===== config.mk =====
export PLATFORM = asap7
export DESIGN_NAME = code_entry
export DESIGN_NICKNAME = d
export VERILOG_FILES = /design/src/rtl/lock_pkg.sv /design/src/rtl/btn_sync_edge.sv /design/src/rtl/code_entry.sv
export SDC_FILE = /design/constraint.sdc
export NUM_CORES = 1
export LEC_CHECK = 0
export ABC_AREA = 1
export BUFFER_PORTS_ARGS = -buffer_cell BUFx4_ASAP7_75t_R
export CAP_MARGIN = 20
export CORE_AREA = 0.5 0.5 13.3 13.5
export CORNER = TC
export CTS_BUF_LIST = BUFx8_ASAP7_75t_R
export DETAILED_ROUTE_END_ITERATION = 10
export DIE_AREA = 0 0 13.8 14
export GPL_ROUTABILITY_DRIVEN = 0
export PLACE_DENSITY = 0.51
export SYNTH_ARGS = -nofsm -noshare
export SYNTH_HDL_FRONTEND = slang
export SYNTH_HIERARCHICAL = 1
export SYNTH_MINIMUM_KEEP_SIZE = 0
export SYNTH_SLANG_ARGS = --single-unit

===== constraint.sdc =====
# times in ps, capacitances in fF
create_clock -name clk -period 640 [get_ports clk]
set_input_delay 64 -clock clk [delete_from_list [all_inputs] [get_ports clk]]
set_output_delay 64 -clock clk [all_outputs]
set_load 0.5 [all_outputs]

===== src/rtl/lock_pkg.sv =====
// Shared types and helpers for the combination-lock front end.
//   state_t        : sequencing states of code_entry
//   onehot_to_idx  : binary index of the set bit of a one-hot vector (up to 32 bits)
//   DEF_*          : default parameter values
package lock_pkg;

    typedef enum logic [2:0] {
        IDLE,
        COLLECT,
        CHECK,
        UNLOCK,
        LOCKOUT
    } state_t;

    localparam int DEF_N_BUTTONS      = 4;
    localparam int DEF_CODE_LEN       = 2;
    localparam int DEF_TIMEOUT_CYCLES = 50_000_000;
    localparam int DEF_UNLOCK_CYCLES  = 100_000_000;
    localparam int DEF_MAX_FAILS      = 3;
    localparam int DEF_LOCKOUT_CYCLES = 500_000_000;

    // OR-reduction encoder: correct only when exactly one bit is set, which
    // the caller guarantees before using the result.
    function automatic logic [4:0] onehot_to_idx(input logic [31:0] onehot);
        logic [4:0] idx;
        idx = '0;
        for (int i = 0; i < 32; i++) begin
            if (onehot[i]) idx = idx | 5'(i);
        end
        return idx;
    endfunction

endpackage


===== src/rtl/btn_sync_edge.sv =====
// Button input path: 2-flop synchroniser per button, rising-edge detect
// against the previous synchronised value, single-press qualification and
// one-hot to binary encode. Result is registered.
//   clk, rst_n   : clock, async active-low reset
//   btn          : raw asynchronous active-high buttons
//   press_valid  : one-cycle pulse, exactly one button rose
//   press_idx    : index of that button (0 when press_valid is low)
module btn_sync_edge
    import lock_pkg::*;
#(
    parameter int N_BUTTONS = DEF_N_BUTTONS
) (
    input  logic                         clk,
    input  logic                         rst_n,
    input  logic [N_BUTTONS-1:0]         btn,
    output logic                         press_valid,
    output logic [$clog2(N_BUTTONS)-1:0] press_idx
);

    localparam int IDX_W = $clog2(N_BUTTONS);

    logic [N_BUTTONS-1:0] sync1_q, sync1_d;
    logic [N_BUTTONS-1:0] sync2_q, sync2_d;
    logic [N_BUTTONS-1:0] hist_q,  hist_d;
    logic                 press_valid_q, press_valid_d;
    logic [IDX_W-1:0]     press_idx_q,   press_idx_d;
    logic [N_BUTTONS-1:0] rise;
    logic                 single;

    // NOTE: every combinational output gets a default before any branch so no
    // path leaves it unassigned -- that is what keeps latches from appearing.
    always_comb begin
        sync1_d = btn;
        sync2_d = sync1_q;
        hist_d  = sync2_q;
        rise    = sync2_q & ~hist_q;
        // Power-of-two test: non-zero with no second bit set.
        single  = (rise != '0) && ((rise & (rise - N_BUTTONS'(1))) == '0);
        press_valid_d = single;
        press_idx_d   = single ? IDX_W'(onehot_to_idx(32'(rise))) : '0;
    end

    // NOTE: state registers use non-blocking assignments so every flop samples
    // the pre-edge values, independent of statement order.
    always_ff @(posedge clk or negedge rst_n) begin
        if (!rst_n) begin
            sync1_q       <= '0;
            sync2_q       <= '0;
            hist_q        <= '0;
            press_valid_q <= 1'b0;
            press_idx_q   <= '0;
        end else begin
            sync1_q       <= sync1_d;
            sync2_q       <= sync2_d;
            hist_q        <= hist_d;
            press_valid_q <= press_valid_d;
            press_idx_q   <= press_idx_d;
        end
    end

    assign press_valid = press_valid_q;
    assign press_idx   = press_idx_q;

endmodule


===== src/rtl/code_entry.sv =====
// Lock sequencing: collects CODE_LEN button presses into `entered`, samples
// the comparator's `match` for one CHECK cycle, then opens the lock or counts
// a failure, entering lockout after MAX_FAILS consecutive failures.
//   clk, rst_n     : clock, async active-low reset
//   btn            : raw buttons
//   clear          : abort current attempt (COLLECT) or end UNLOCK early
//   match          : combinational comparator result for `entered`
//   entered        : assembled code, first press in the MSBs
//   entered_valid  : high during the CHECK cycle
//   digit_count    : presses accepted in this attempt
//   unlock         : lock-open level
//   fail_count     : consecutive failed attempts
//   locked_out     : high while input is ignored
module code_entry
    import lock_pkg::*;
#(
    parameter int N_BUTTONS      = DEF_N_BUTTONS,
    parameter int CODE_LEN       = DEF_CODE_LEN,
    parameter int TIMEOUT_CYCLES = DEF_TIMEOUT_CYCLES,
    parameter int UNLOCK_CYCLES  = DEF_UNLOCK_CYCLES,
    parameter int MAX_FAILS      = DEF_MAX_FAILS,
    parameter int LOCKOUT_CYCLES = DEF_LOCKOUT_CYCLES
) (
    input  logic                                    clk,
    input  logic                                    rst_n,
    input  logic [N_BUTTONS-1:0]                    btn,
    input  logic                                    clear,
    input  logic                                    match,
    output logic [CODE_LEN*$clog2(N_BUTTONS)-1:0]   entered,
    output logic                                    entered_valid,
    output logic [$clog2(CODE_LEN+1)-1:0]           digit_count,
    output logic                                    unlock,
    output logic [$clog2(MAX_FAILS+1)-1:0]          fail_count,
    output logic                                    locked_out
);

    localparam int IDX_W = $clog2(N_BUTTONS);
    localparam int W     = CODE_LEN * IDX_W;
    localparam int DC_W  = $clog2(CODE_LEN + 1);
    localparam int FC_W  = $clog2(MAX_FAILS + 1);

    // One duty counter covers the longest of the three timed intervals.
    localparam int MAX_CYC_A = (TIMEOUT_CYCLES > UNLOCK_CYCLES) ? TIMEOUT_CYCLES : UNLOCK_CYCLES;
    localparam int MAX_CYC   = (MAX_CYC_A > LOCKOUT_CYCLES) ? MAX_CYC_A : LOCKOUT_CYCLES;
    localparam int CNT_W     = (MAX_CYC > 1) ? $clog2(MAX_CYC) : 1;

    logic             press_valid;
    logic [IDX_W-1:0] press_idx;

    state_t           state_q,       state_d;
    logic [CNT_W-1:0] cnt_q,         cnt_d;
    logic [W-1:0]     entered_q,     entered_d;
    logic [DC_W-1:0]  digit_count_q, digit_count_d;
    logic [FC_W-1:0]  fail_count_q,  fail_count_d;
    logic             unlock_q,      unlock_d;
    logic             locked_out_q,  locked_out_d;

    btn_sync_edge #(
        .N_BUTTONS (N_BUTTONS)
    ) u_btn (
        .clk         (clk),
        .rst_n       (rst_n),
        .btn         (btn),
        .press_valid (press_valid),
        .press_idx   (press_idx)
    );

    always_comb begin
        state_d       = state_q;
        cnt_d         = cnt_q;
        entered_d     = entered_q;
        digit_count_d = digit_count_q;
        fail_count_d  = fail_count_q;

        unique case (state_q)
            IDLE: begin
                if (press_valid) begin
                    entered_d     = W'(press_idx);
                    digit_count_d = DC_W'(1);
                    state_d       = (CODE_LEN == 1) ? CHECK : COLLECT;
                end
            end

            COLLECT: begin
                if (clear || (!press_valid && cnt_q == CNT_W'(TIMEOUT_CYCLES - 1))) begin
                    // Abandoned attempt: not a failure, fail_count untouched.
                    entered_d     = '0;
                    digit_count_d = '0;
                    state_d       = IDLE;
                end else if (press_valid) begin
                    // Size cast keeps the low W bits, dropping the oldest digit.
                    entered_d     = W'({entered_q, press_idx});
                    digit_count_d = digit_count_q + DC_W'(1);
                    cnt_d         = '0;
                    if (digit_count_q + DC_W'(1) == DC_W'(CODE_LEN)) state_d = CHECK;
                end else begin
                    cnt_d = cnt_q + CNT_W'(1);
                end
            end

            CHECK: begin
                digit_count_d = '0;
                if (match) begin
                    fail_count_d = '0;
                    state_d      = UNLOCK;
                end else if (fail_count_q + FC_W'(1) == FC_W'(MAX_FAILS)) begin
                    fail_count_d = FC_W'(MAX_FAILS);
                    state_d      = LOCKOUT;
                end else begin
                    fail_count_d = fail_count_q + FC_W'(1);
                    state_d      = IDLE;
                end
            end

            UNLOCK: begin
                if (clear || cnt_q == CNT_W'(UNLOCK_CYCLES - 1)) state_d = IDLE;
                else                                             cnt_d   = cnt_q + CNT_W'(1);
            end

            LOCKOUT: begin
                if (cnt_q == CNT_W'(LOCKOUT_CYCLES - 1)) begin
                    fail_count_d = '0;
                    state_d      = IDLE;
                end else begin
                    cnt_d = cnt_q + CNT_W'(1);
                end
            end

            default: state_d = IDLE;
        endcase

        if (state_d != state_q) cnt_d = '0;

        // Level outputs track the state being entered so they are flops.
        unlock_d     = (state_d == UNLOCK);
        locked_out_d = (state_d == LOCKOUT);
    end

    always_ff @(posedge clk or negedge rst_n) begin
        if (!rst_n) begin
            state_q       <= IDLE;
            cnt_q         <= '0;
            entered_q     <= '0;
            digit_count_q <= '0;
            fail_count_q  <= '0;
            unlock_q      <= 1'b0;
            locked_out_q  <= 1'b0;
        end else begin
            state_q       <= state_d;
            cnt_q         <= cnt_d;
            entered_q     <= entered_d;
            digit_count_q <= digit_count_d;
            fail_count_q  <= fail_count_d;
            unlock_q      <= unlock_d;
            locked_out_q  <= locked_out_d;
        end
    end

    assign entered       = entered_q;
    assign entered_valid = (state_q == CHECK);
    assign digit_count   = digit_count_q;
    assign unlock        = unlock_q;
    assign fail_count    = fail_count_q;
    assign locked_out    = locked_out_q;

endmodule


-- After elaboration in Yosys (flattened, before gate mapping)
Index checks and enable logic that the tools add are counted.
- output and inout bits: 11
- input bits: 8
- logic and storage cells: 84
- bits in registers: 57
- reduce and logical (&&, ||, !) cells: 16
- equality and inequality tests: 18
- muxes and demuxes: 31
- bitwise gates (word level): 3
- $add $sub $neg: 4
- operators by type and width (kind ; count):
    two-way mux 29 bit ; 5
    one-hot mux 29 bit (3 select lines) ; 1
    adder 29 x 1 -> 29 bit (second input constant) ; 1
    equality test 29 x 26 -> 1 bit (second input constant) ; 1
    equality test 29 x 27 -> 1 bit (second input constant) ; 1
    equality test 29 bit (second input constant) ; 1
    two-way mux 3 bit ; 8
    two-way mux 2 bit ; 9
    one-hot mux 3 bit (5 select lines) ; 1
    two-way mux 4 bit ; 3
    equality test 3 x 2 -> 1 bit (second input constant) ; 3
    inequality test 3 bit (second input constant) ; 3
    bitwise AND 4 bit ; 2
    one-hot mux 4 bit (2 select lines) ; 1
    nonzero test 4 bit ; 2
    equality test 3 bit (second input constant) ; 2
    one-hot mux 2 bit (3 select lines) ; 1
    AND reduction 3 bit ; 2
    adder 2 x 1 -> 2 bit (second input constant) ; 2
    equality test 2 bit (second input constant) ; 2
    logical NOT 4 bit ; 1
    NOT 4 bit ; 1
    one-hot mux 2 bit (2 select lines) ; 1
    AND reduction 4 bit ; 1
    14 further kinds ; 17

-- Depth between registers and ports, before layout
Gate-level depths: netlist of the first run.
- word-level depth: 9
- gate-level depth with buffers: 14

-- Cells and area by module
The synthesis of the first run kept the hierarchy.
- modules (own cells, without submodules) (module ; sequential area each (um^2) ; instances ; cells each ; area each (um^2)):
    code_entry ; 15.542 ; 1 ; 346 ; 44.367
    btn_sync_edge ; 5.686 ; 1 ; 50 ; 8.384

-- Least setup slack after synthesis of the first run
No wires, ideal clock.
- kind: register -> register
- start: register cnt_q[0]
- end: register cnt_q[27]
- data required time: 615.4 ps
- path buffers: 1
- library setup time: 24.6 ps
- clock period less this slack: 341.0 ps
- arrival: 316.4 ps
- path slack: 299.0 ps
- stages on the path, launching flop included: 12
- path through: DFFASRHQNx1 NOR2x2 NAND2x2 NOR2x2 INVx1 OR3x1 BUFx3 NOR2x2 NAND2x1 OR2x2 XOR2x2 OAI21x1
- word-level cells in the longest chain between the ends: 8
- elaborated cells between the ends (all ways): 23
- those cells by class: 1 x add/sub; 7 x eq/ne; 10 x mux; 5 x reduce/logical
- RTL lines (item ; RTL line ; RTL):
    start, declared ; code_entry.sv:51 ; logic [CNT_W-1:0] cnt_q, cnt_d;
    start signal, assigned ; code_entry.sv:150 ; cnt_q <= cnt_d;
    parallel branches: the longest is 8 deep, another holds adder 29 x 1 -> 29 bit ; -- ;
Parallel ways; which one is timed is not known. The select of a mux whose other input is x is not followed.
A chain may end at the register's enable or synchronous reset.

-- Worst setup path in the final report of the first run
- start: register u_btn.press_valid_q, in the netlist u_btn/press_valid
- end: register cnt_q[27]
- word-level cells in the longest chain between the ends: 8
- elaborated cells between the ends (all ways): 17
- those cells by class: 4 x eq/ne; 8 x mux; 5 x reduce/logical
- RTL lines (item ; RTL line ; RTL):
    start, declared ; btn_sync_edge.sv:25 ; logic press_valid_q, press_valid_d;
    start signal, assigned ; btn_sync_edge.sv:56 ; press_valid_q <= press_valid_d;
    logical NOT 1 bit ; code_entry.sv:85 ; if (clear || (!press_valid && cnt_q == CNT_W'(TIMEOUT_CYCLES - 1))) begin
    logical AND 1 bit ; code_entry.sv:85 ;
    logical OR 1 bit ; code_entry.sv:85 ;
    two-way mux 3 bit ; code_entry.sv:85 ;
    one-hot mux 3 bit (5 select lines) ; code_entry.sv:75 ; unique case (state_q)
    inequality test 3 bit ; code_entry.sv:132 ; if (state_d != state_q) cnt_d = '0;
    inequality test 3 bit (no source line) or nonzero test 4 bit (tied branches) ; -- ;
    AND reduction 4 bit (no source line) ; -- ;
Parallel ways exist; a longest one is shown, timed or not. The select of a mux whose other input is x is not followed.

==> metrics.yaml, run 1 <==
setup_path:
  critPathKind: "reg -> reg"
  r2r_end: "cnt_q[27]"
  crit_path_start: "u_btn/press_valid"
  cp.depth: 10
  r2r_setup_slack_ps: 248
  rr_startpoint: "u_btn/press_valid"
  reg2reg_depth: 10
  critPathCaptureType: "register"
  cp_max_fo: 29
  crit_chain: "INVx1 -> INVx1 -> AND3x1 -> BUFx3 -> NOR3x1 -> OAI21x1 -> AOI21x1 -> NAND3x1 -> BUFx3 -> OAI21x1"
  path_buf_inv: 4
  cp_slowest_cell: "DFFASRHQNx1"
  arrival_ps: 436
  crit_family: "buffers and inverters"
  worst_ep_required_time_ps: 684
  worstSetupStartpointType: "register"
  max_stage_delay_ps: 56
yosys:
  synthCells: 396
  ys_top_cells_by_count: "INVx1, NAND2x1, DFFASRHQNx1, OAI21x1, NOR2x1"
  yosys.area.top_type_share: 0.4024
  ys_seq_area_frac: 0.4024
  async_flop_share: 1.000
  synth_cell_types: 31
  synth_most_common_cell: "INVx1"
  synth_largest_area_cell: "DFFASRHQNx1"
  yosysWarnings: 33
  syn_area_um2: 52.75
  yosys-top-cells-area: "DFFASRHQNx1, NAND2x1, OAI21x1"
  syn_area_per_cell_um2: 0.1332
  ys_ff_latch: 56
  synth_flop_cell: "DFFASRHQNx1"
layout:
  final_nets: 473
  drive_above_1_share: 0.1803
  area_delta_synth_final_pct: 13.93
  antenna_cells: 0
  n_fill_cell: 820
  post-route-util: 0.3639
worst_hold_path:
  min_path_type: "in -> reg"
  holdPathStages: 1
  hp-start: "btn[0]"
  worstHoldEndpoint: "u_btn/sync1_q[0]"
timing:
  finalCritPeriodShare: 0.6125
  fmax_ghz: 2.551
  setup_viol: 0
  grt_setup_unrepaired: "false"
  tightest_slew_ps: 137.4
  slew_viol_final: 0
  fin_crit_ps: 392.0
  fin_setup_tns_ps: 0
  slew_headroom: 0.5706
  worst_hold_slack_ps: 17.09
  skew_ps: 4.542
  hold_viol: 0
power:
  cellPowerDensity_mw_per_mm2: 4401
  vdd_drop_max_v: 0.001977
  p_leak_nw: 42.80
floorplanning:
  initial_utilization: 0.3194
  die_w_um: 13.80
  die_h_um: 14
  num_rows: 48
  io_pins: 19
  die_area_um2: 193.2
  core_area_um2: 165.2
route:
  final_antenna_net_count: 0
  wl_per_cell_um: 1.518
  routed_wirelength_um: 853
  drt_iter0_markers: 35
  viasPerCell: 5.760
  first_pass_iters: 3
  dr_total_vias: 3237
  route.detailed.drc: 0
job:
  maxCapViolations: 0
clock_tree:
  clock-sinks: 56
  cts_tree: "built"
  clock_latency_ps: 53
  clk_path_buf_depth: 2
  path_clk_slew_ps: 22
  cts_setup_buffers: 0
  cts_buffers: 5
  cts_resized: 0
  cts_root_buf: "BUFx8"
  hold_buffers: 0
  h-tree-depth: 2
grt:
  grt_pass1_wl_um: 1444
  grtUsagem2: 0.1330
  grt_max_degree: 57
  grt_util_m3: 0.1192
  grt_usage: 0.05850
  grt_pass1_vias: 3124
  top_usage_layer: "M2"
  grt-ovfl-total: 0
  gr-usage-m4: 0.01609
place:
  port_buffers: 18
  dp_hpwl_um: 637.8
outcome:
  status: "finished, final reports clean"
how the worst max path moves through the flow:
stage,to
finish,cnt_q[27]
detailed placement,cnt_q[16]
global placement,cnt_q[16]
global route,cnt_q[16]
CTS,cnt_q[16]
floorplan,cnt_q[27]
layout by cell type (no fill, tap or decap), types with 3 or more instances in the layout:
cell type and n:
AND3x1 11, TIEHIx1 56, NOR3x1 3, NOR2x1 41, NOR2x2 6, INVx3 3, NAND2x2 6, XOR2x2 19
NAND2x1 63, NAND3x1 7, AND2x2 11, BUFx8 5, AO21x1 12, AOI21x1 6, BUFx4 18, OR4x1 8
OR3x1 7, DFFASRHQNx1 56, OR2x2 4, INVx1 65, OA21x2 3, OAI21x1 43
metal layers:
layer / vias up / wire, um / part of all wire
M5: 0 / 18 / 0.021
M1: 1303 / - / -
M6: 0 / 0 / 0
M3: 78 / 436 / 0.51
M4: 12 / 33 / 0.039
M2: 1844 / 365 / 0.43
M7: - / 0 / 0
registers in the layout (all words and copies together) (netlist names), 2 cells and up:
name and flops:
cnt_q 29, entered 4, u_btn/hist_d 4, u_btn/hist_q 4, u_btn/sync1_q 4, digit_count 2
fail_count 2, state_q 2, u_btn/press_idx 2
stage by stage:
stage | setup WS, ps | instances | cell area (um^2) | power, W
after detailed placement | 257.6 | 554 | 58.68 | 0.0001994
after global routing | 232.9 | 562 | 60.10 | 0.0002761
final | 248.0 | 562 | 60.10 | 0.0002645
after floorplan | 299.0 | 450 | 55.11 | 0.0001851
after global placement | 256.9 | 554 | 58.68 | 0.0001989
after CTS | 253.1 | 562 | 60.10 | 0.0002683
power breakdown:
group,leakage [nW],switching [W],total [W],internal (W)
Combinational,32.6,0.0000657,0.000103,0.0000368
Sequential,8.61,0.0000105,0.0000935,0.0000831
Clock,1.60,0.0000383,0.0000684,0.0000301
Total,42.8,0.000114,0.000264,0.000150
worst reg2reg max path, stage delays in order, from the launching register on:
cell	delay (ps)
DFFASRHQNx1	56
INVx1	30
INVx1	32
AND3x1	30
BUFx3	56
NOR3x1	37
OAI21x1	15
AOI21x1	15
NAND3x1	16
BUFx3	53
OAI21x1	44
cell type report:
cell class / instances / area [um^2] / share of cell area
clock buffer: 5 / 0.8748 / 0.01456
tie: 56 / 2.449 / 0.04076
clock inverter: 3 / 0.5395 / 0.008976
tap: 96 / 2.799 / 0.04658
multi-input combinational: 256 / 27.02 / 0.4495
sequential: 56 / 21.23 / 0.3532
timing repair buffer: 20 / 2.012 / 0.03348
inverter: 70 / 3.178 / 0.05289
kinds of logic after synthesis:
logic type | after synthesis | synth area share
buf+inv | 82 | 0.08375
flops | 56 | 0.4024
simple gates | 172 | 0.3173
other cells | 2 | 0.001658
compound gates | 64 | 0.1341
xor+xnor | 20 | 0.06081
(Power assumes the default switching activity.)
==> run 2, diff against run 1 <==
==> constraint.sdc (replaced) <==
# times in ps, capacitances in fF
create_clock -name clk -period 365 [get_ports clk]
set_input_delay 36.5 -clock clk [delete_from_list [all_inputs] [get_ports clk]]
set_output_delay 36.5 -clock clk [all_outputs]
set_load 0.5 [all_outputs]
==> run 2 against run 1 <==
Net effect: clock skew decreased by 0.46 ps; non-clock buffer count increased by 24; critical path depth unchanged; combinational power increased by 88%; die area unchanged; setup slack got worse by 230 ps; cell count increased by 4.3%; power increased by 80%.
==> metrics.yaml, run 2 (synthesis results as in run 1) <==
timing:
  fmax_ghz: 2.865
  skew_ps: 4.087
  setup_viol: 0
  hold_viol: 0
  slew_headroom: 0.5676
  worst_slack_ps: 15.94
  fin_setup_tns_ps: 0
  fin_crit_ps: 349.1
  grt_setup_unrepaired: "false"
  tightest_slew_ps: 138.4
  slew_viol_final: 0
  finalCritPeriodShare: 0.9563
clock_tree:
  clock_latency_ps: 52
  cts_buffers: 5
  clock-sinks: 56
  path_clk_slew_ps: 22
  cts_tree: "built"
  cts_root_buf: "BUFx8"
  h-tree-depth: 2
  clk_path_buf_depth: 2
route:
  first_pass_iters: 2
  viasPerCell: 5.664
  final_antenna_net_count: 0
  wl_m2_um: 387
  wl_per_cell_um: 1.519
  routed_wirelength_um: 890
  m3_length_um: 450
  drt_iter0_markers: 37
  top_layer_used: "M5"
  route.detailed.drc: 0
  wl_m4_um: 34
  dr_total_vias: 3319
place:
  place_area_um2: 60.32
  dp_hpwl_um: 669.1
  dp_slack_ps: 12.96
  port_buffers: 18
floorplanning:
  num_rows: 48
  core_area_um2: 165.2
  die_area_um2: 193.2
  die_h_um: 14
  io_pins: 19
  die_w_um: 13.80
  initial_utilization: 0.3194
setup_path:
  cp_max_fo: 7
  arrival_ps: 381
  worst_ep_required_time_ps: 397
  timing.critical_path.mode_cell: "NOR2x2"
  crit_family: "simple AND/OR/NAND/NOR gates"
  max_stage_delay_ps: 74
  path_buf_inv: 1
  crit_chain: "NOR2x2 -> NAND2x2 -> NOR2x2 -> INVx1 -> OR3x1 -> NOR2x2 -> NAND2x1 -> OR2x2 -> XOR2x2 -> OAI21x1"
  critPathCaptureType: "register"
  worstSetupStartpointType: "register"
  critPathKind: "reg -> reg"
  cp_slowest_cell: "DFFASRHQNx1"
layout:
  regArea_um2: 21.23
  n_fill_cell: 841
  top_register: "cnt_q"
  final_nets: 497
  largest_reg_flops: 29
  area_delta_synth_final_pct: 17.91
  antenna_cells: 0
  multi_input_area_um2: 27.02
  drive_above_1_share: 0.2204
  final_common_cell: "INVx1"
  post-route-util: 0.3766
  final_cell_mix: "INVx1, NAND2x1, DFFASRHQNx1, TIEHIx1, OAI21x1"
  fin_area_um2: 62.20
power:
  switching_share: 0.4317
  pwr-share-seq: 0.335
  p_comb_frac: 0.406
  p_leak_nw: 47.17
  p_clk_frac: 0.259
  power.internal_w: 0.0002707
  totalPowerFinal_w: 0.0004764
  vdd_drop_max_v: 0.002995
  p_switching_w: 0.0002057
  cellPowerDensity_mw_per_mm2: 7660
worst_hold_path:
  min_path_type: "in -> reg"
grt:
  grt_usage: 0.06156
  grt_max_degree: 57
  grt_pass1_wl_um: 1517
  grt-ovfl-total: 0
  grt_pass1_vias: 3227
job:
  maxCapViolations: 0
outcome:
  status: "finished, final reports clean"
[run 2: worst paths after layout]
path,startpoint,end,slack [ps],cells past startpoint
max in group asynchronous,rst_n,cnt_q[26],320,1
setup reg to reg,cnt_q[1],cnt_q[27],16,10
hold / removal,btn[3],u_btn/sync1_q[3],6,2
setup / recovery,cnt_q[1],cnt_q[27],16,10
min in group asynchronous,rst_n,u_btn/sync1_q[0],7,1
hold reg to reg,u_btn/sync1_q[2],u_btn/hist_d[2],46,1
[run 2: area by class of cell]
type	instances	area share
inverters	70	0.05110
flip-flops and latches	56	0.3413
tie cells	56	0.03938
clock buffers	5	0.01406
multi-input cells	256	0.4344
well taps	96	0.04501
clock inverters	3	0.008673
repair buffers	44	0.06610
[run 2: per-stage QoR]
step	hold WS, ps	std cells
final	6.353	586
after detailed placement	47.19	572
after CTS	4.726	584
after global placement	46.78	572
after floorplan	15.34	450
after global routing	3.116	586
[run 2: power groups by stage]
stage / Clock, W / Combinational [W] / Sequential [W]
6_report: 0.000123 / 0.000194 / 0.000160
5_1_grt: 0.000132 / 0.000205 / 0.000161
4_1_cts: 0.000127 / 0.000196 / 0.000160
3_5_place_dp: 0 / 0.000195 / 0.000163
3_3_place_gp: 0 / 0.000194 / 0.000163
2_1_floorplan: 0 / 0.000159 / 0.000165
[run 2: repair_timing]
action	CTS	global route
hold buffers	4	0
endpoints found under the setup margin	0	24
gates resized for setup	0	0
hold endpoints to repair	4	0
setup buffers	0	2
[run 2: per-layer routing]
layer / global-route usage / vias to the layer above
M2: 0.1428 / 1875
M7: 0 / -
M4: 0.01629 / 16
M5: 0.01677 / 0
M6: 0 / 0
M3: 0.1243 / 77
M1: - / 1351
==> run 3, diff against run 2 <==
--- a/config.mk
+++ b/config.mk
@@ -15,6 +15,7 @@
 export DIE_AREA = 0 0 13.8 14
 export GPL_ROUTABILITY_DRIVEN = 0
 export PLACE_DENSITY = 0.51
+export REMOVE_ABC_BUFFERS = 1
 export SYNTH_ARGS = -nofsm -noshare
 export SYNTH_HDL_FRONTEND = slang
 export SYNTH_HIERARCHICAL = 1
==> run 3 against run 2 <==
Net effect: clock skew is 0.35 ps lower; setup slack worse by 0.72 ps; critical endpoint unchanged; sequential cell count did not move; largest power group unchanged; hold slack worse by 5.1 ps; highest routed layer unchanged; utilization fell by 0.29 points; critical path depth did not move; fmax fell by 0.21%; clock-buffer cell count did not move; largest cell class unchanged; non-clock buffer count decreased by 2; combinational power about the same.
==> metrics.yaml, run 3 (synthesis results as in run 1) <==
layout:
  area_delta_synth_final_pct: 17.00
  largest_reg_flops: 29
  top_register: "cnt_q"
  final_common_cell: "INVx1"
  antenna_cells: 0
  drive_above_1_share: 0.2152
  final_nets: 495
  final_cell_mix: "INVx1, NAND2x1, DFFASRHQNx1, TIEHIx1, OAI21x1"
timing:
  finalCritPeriodShare: 0.9583
  tightest_slew_ps: 166.6
  fmax_ghz: 2.859
  skew_ps: 3.735
  fin_setup_tns_ps: 0
  grt_setup_unrepaired: "false"
  slew_viol_final: 0
  fin_crit_ps: 349.8
  hold_viol: 0
  worst_hold_slack_ps: 1.208
  setup_viol: 0
  slew_headroom: 0.4794
grt:
  grt_pass1_vias: 3217
  grt_usage: 0.06214
  grt_pass1_wl_um: 1529
  grt_max_degree: 57
  grt-ovfl-total: 0
floorplanning:
  die_h_um: 14
  die_w_um: 13.80
  num_rows: 48
  initial_utilization: 0.3194
  core_area_um2: 165.2
  io_pins: 19
  die_area_um2: 193.2
clock_tree:
  path_clk_slew_ps: 21
  cts_resized: 0
  h-tree-depth: 2
  cts_root_buf: "BUFx8"
  clock-sinks: 56
  clock_latency_ps: 52
  cts_tree: "built"
  clk_path_buf_depth: 2
  cts_buffers: 5
route:
  wl_m2_um: 396
  route.detailed.drc: 0
  wl_per_cell_um: 1.558
  final_antenna_net_count: 0
  drt_iter0_markers: 89
  wl_m4_um: 39
  routed_wirelength_um: 910
  first_pass_iters: 4
  viasPerCell: 5.757
  m3_length_um: 461
  dr_total_vias: 3362
power:
  p_clk_frac: 0.242
  vdd_drop_max_v: 0.002522
  p_switching_w: 0.0001999
  p_leak_nw: 46.45
  p_comb_frac: 0.413
  switching_share: 0.4257
  power.internal_w: 0.0002696
  cellPowerDensity_mw_per_mm2: 7607
  pwr-share-seq: 0.345
setup_path:
  arrival_ps: 382
  cp_max_fo: 7
  worst_ep_required_time_ps: 397
  rr_startpoint: "cnt_q[1]"
  crit_path_start: "cnt_q[1]"
  critPathCaptureType: "register"
  critPathKind: "reg -> reg"
  worstSetupStartpointType: "register"
job:
  maxCapViolations: 0
outcome:
  status: "finished, final reports clean"
worst_hold_path:
  min_path_type: "in -> async"
place:
  port_buffers: 18
  dp_hpwl_um: 685.1
## run 3: what timing repair did
item / 4_1_cts / 5_1_grt
setup buffers: 0 / 0
hold buffers: 4 / 0
endpoints found under the hold margin: 4 / 0
## run 3: power by group through the flow
stage | logic (W) | clock network [W] | registers (W)
floorplan | 0.000137 | 0 | 0.000165
global placement | 0.000194 | 0 | 0.000166
detailed placement | 0.000195 | 0 | 0.000166
CTS | 0.000196 | 0.000117 | 0.000162
global route | 0.000205 | 0.000123 | 0.000164
finish | 0.000194 | 0.000113 | 0.000162
## run 3: cell type report
class                           count  area [um^2]
Clock buffer                        5       0.8748
Clock inverter                      3       0.2333
Fill cell                         862        103.4
Inverter                           70        3.178
Multi-Input combinational cell    256        27.02
Sequential cell                    56        21.23
Tap cell                           96        2.799
Tie cell                           56        2.449
Timing Repair Buffer               42        3.937
## run 3: worst max-delay path, cell delays in order, from the launching register on
cell	delay [ps]
DFFASRHQNx1	73
NOR2x2	27
NAND2x2	21
NOR2x2	21
INVx1	18
OR3x1	46
NOR2x2	21
NAND2x1	28
OR2x2	30
XOR2x2	28
OAI21x1	12
## run 3: metrics by stage
step           worst slack, ps    util  cell area [um^2]  total power, W  cells
3_5_place_dp             12.63  0.3652             60.32       0.0003610    572
4_1_cts                  14.13  0.3737             61.72       0.0004758    584
6_report                 15.22  0.3737             61.72       0.0004695    584
3_3_place_gp             15.62  0.3652             60.32       0.0003602    572
5_1_grt                 0.8623  0.3737             61.72       0.0004908    584
2_1_floorplan           -112.4       -             53.87       0.0003026    438
## run 3: worst paths after layout
| kind | slack (ps) | depth (start not counted) | end |
|---|---|---|---|
| hold reg to reg | 46 | 1 | u_btn/hist_d[3] |
| hold / removal | 1 | 1 | entered[3] |
| setup reg to reg | 15 | 10 | cnt_q[27] |
| max in group asynchronous | 312 | 1 | cnt_q[27] |
| min in group clk | 8 | 2 | u_btn/sync1_q[3] |
| setup / recovery | 15 | 10 | cnt_q[27] |
## run 3: layer usage
metal	global-route usage	vias to the layer above	share of wire
M7	0	-	0
M6	0	0	0
M5	0.01441	0	0.014
M4	0.01486	8	0.043
M3	0.1257	82	0.51
M2	0.1475	1925	0.44
M1	-	1347	-
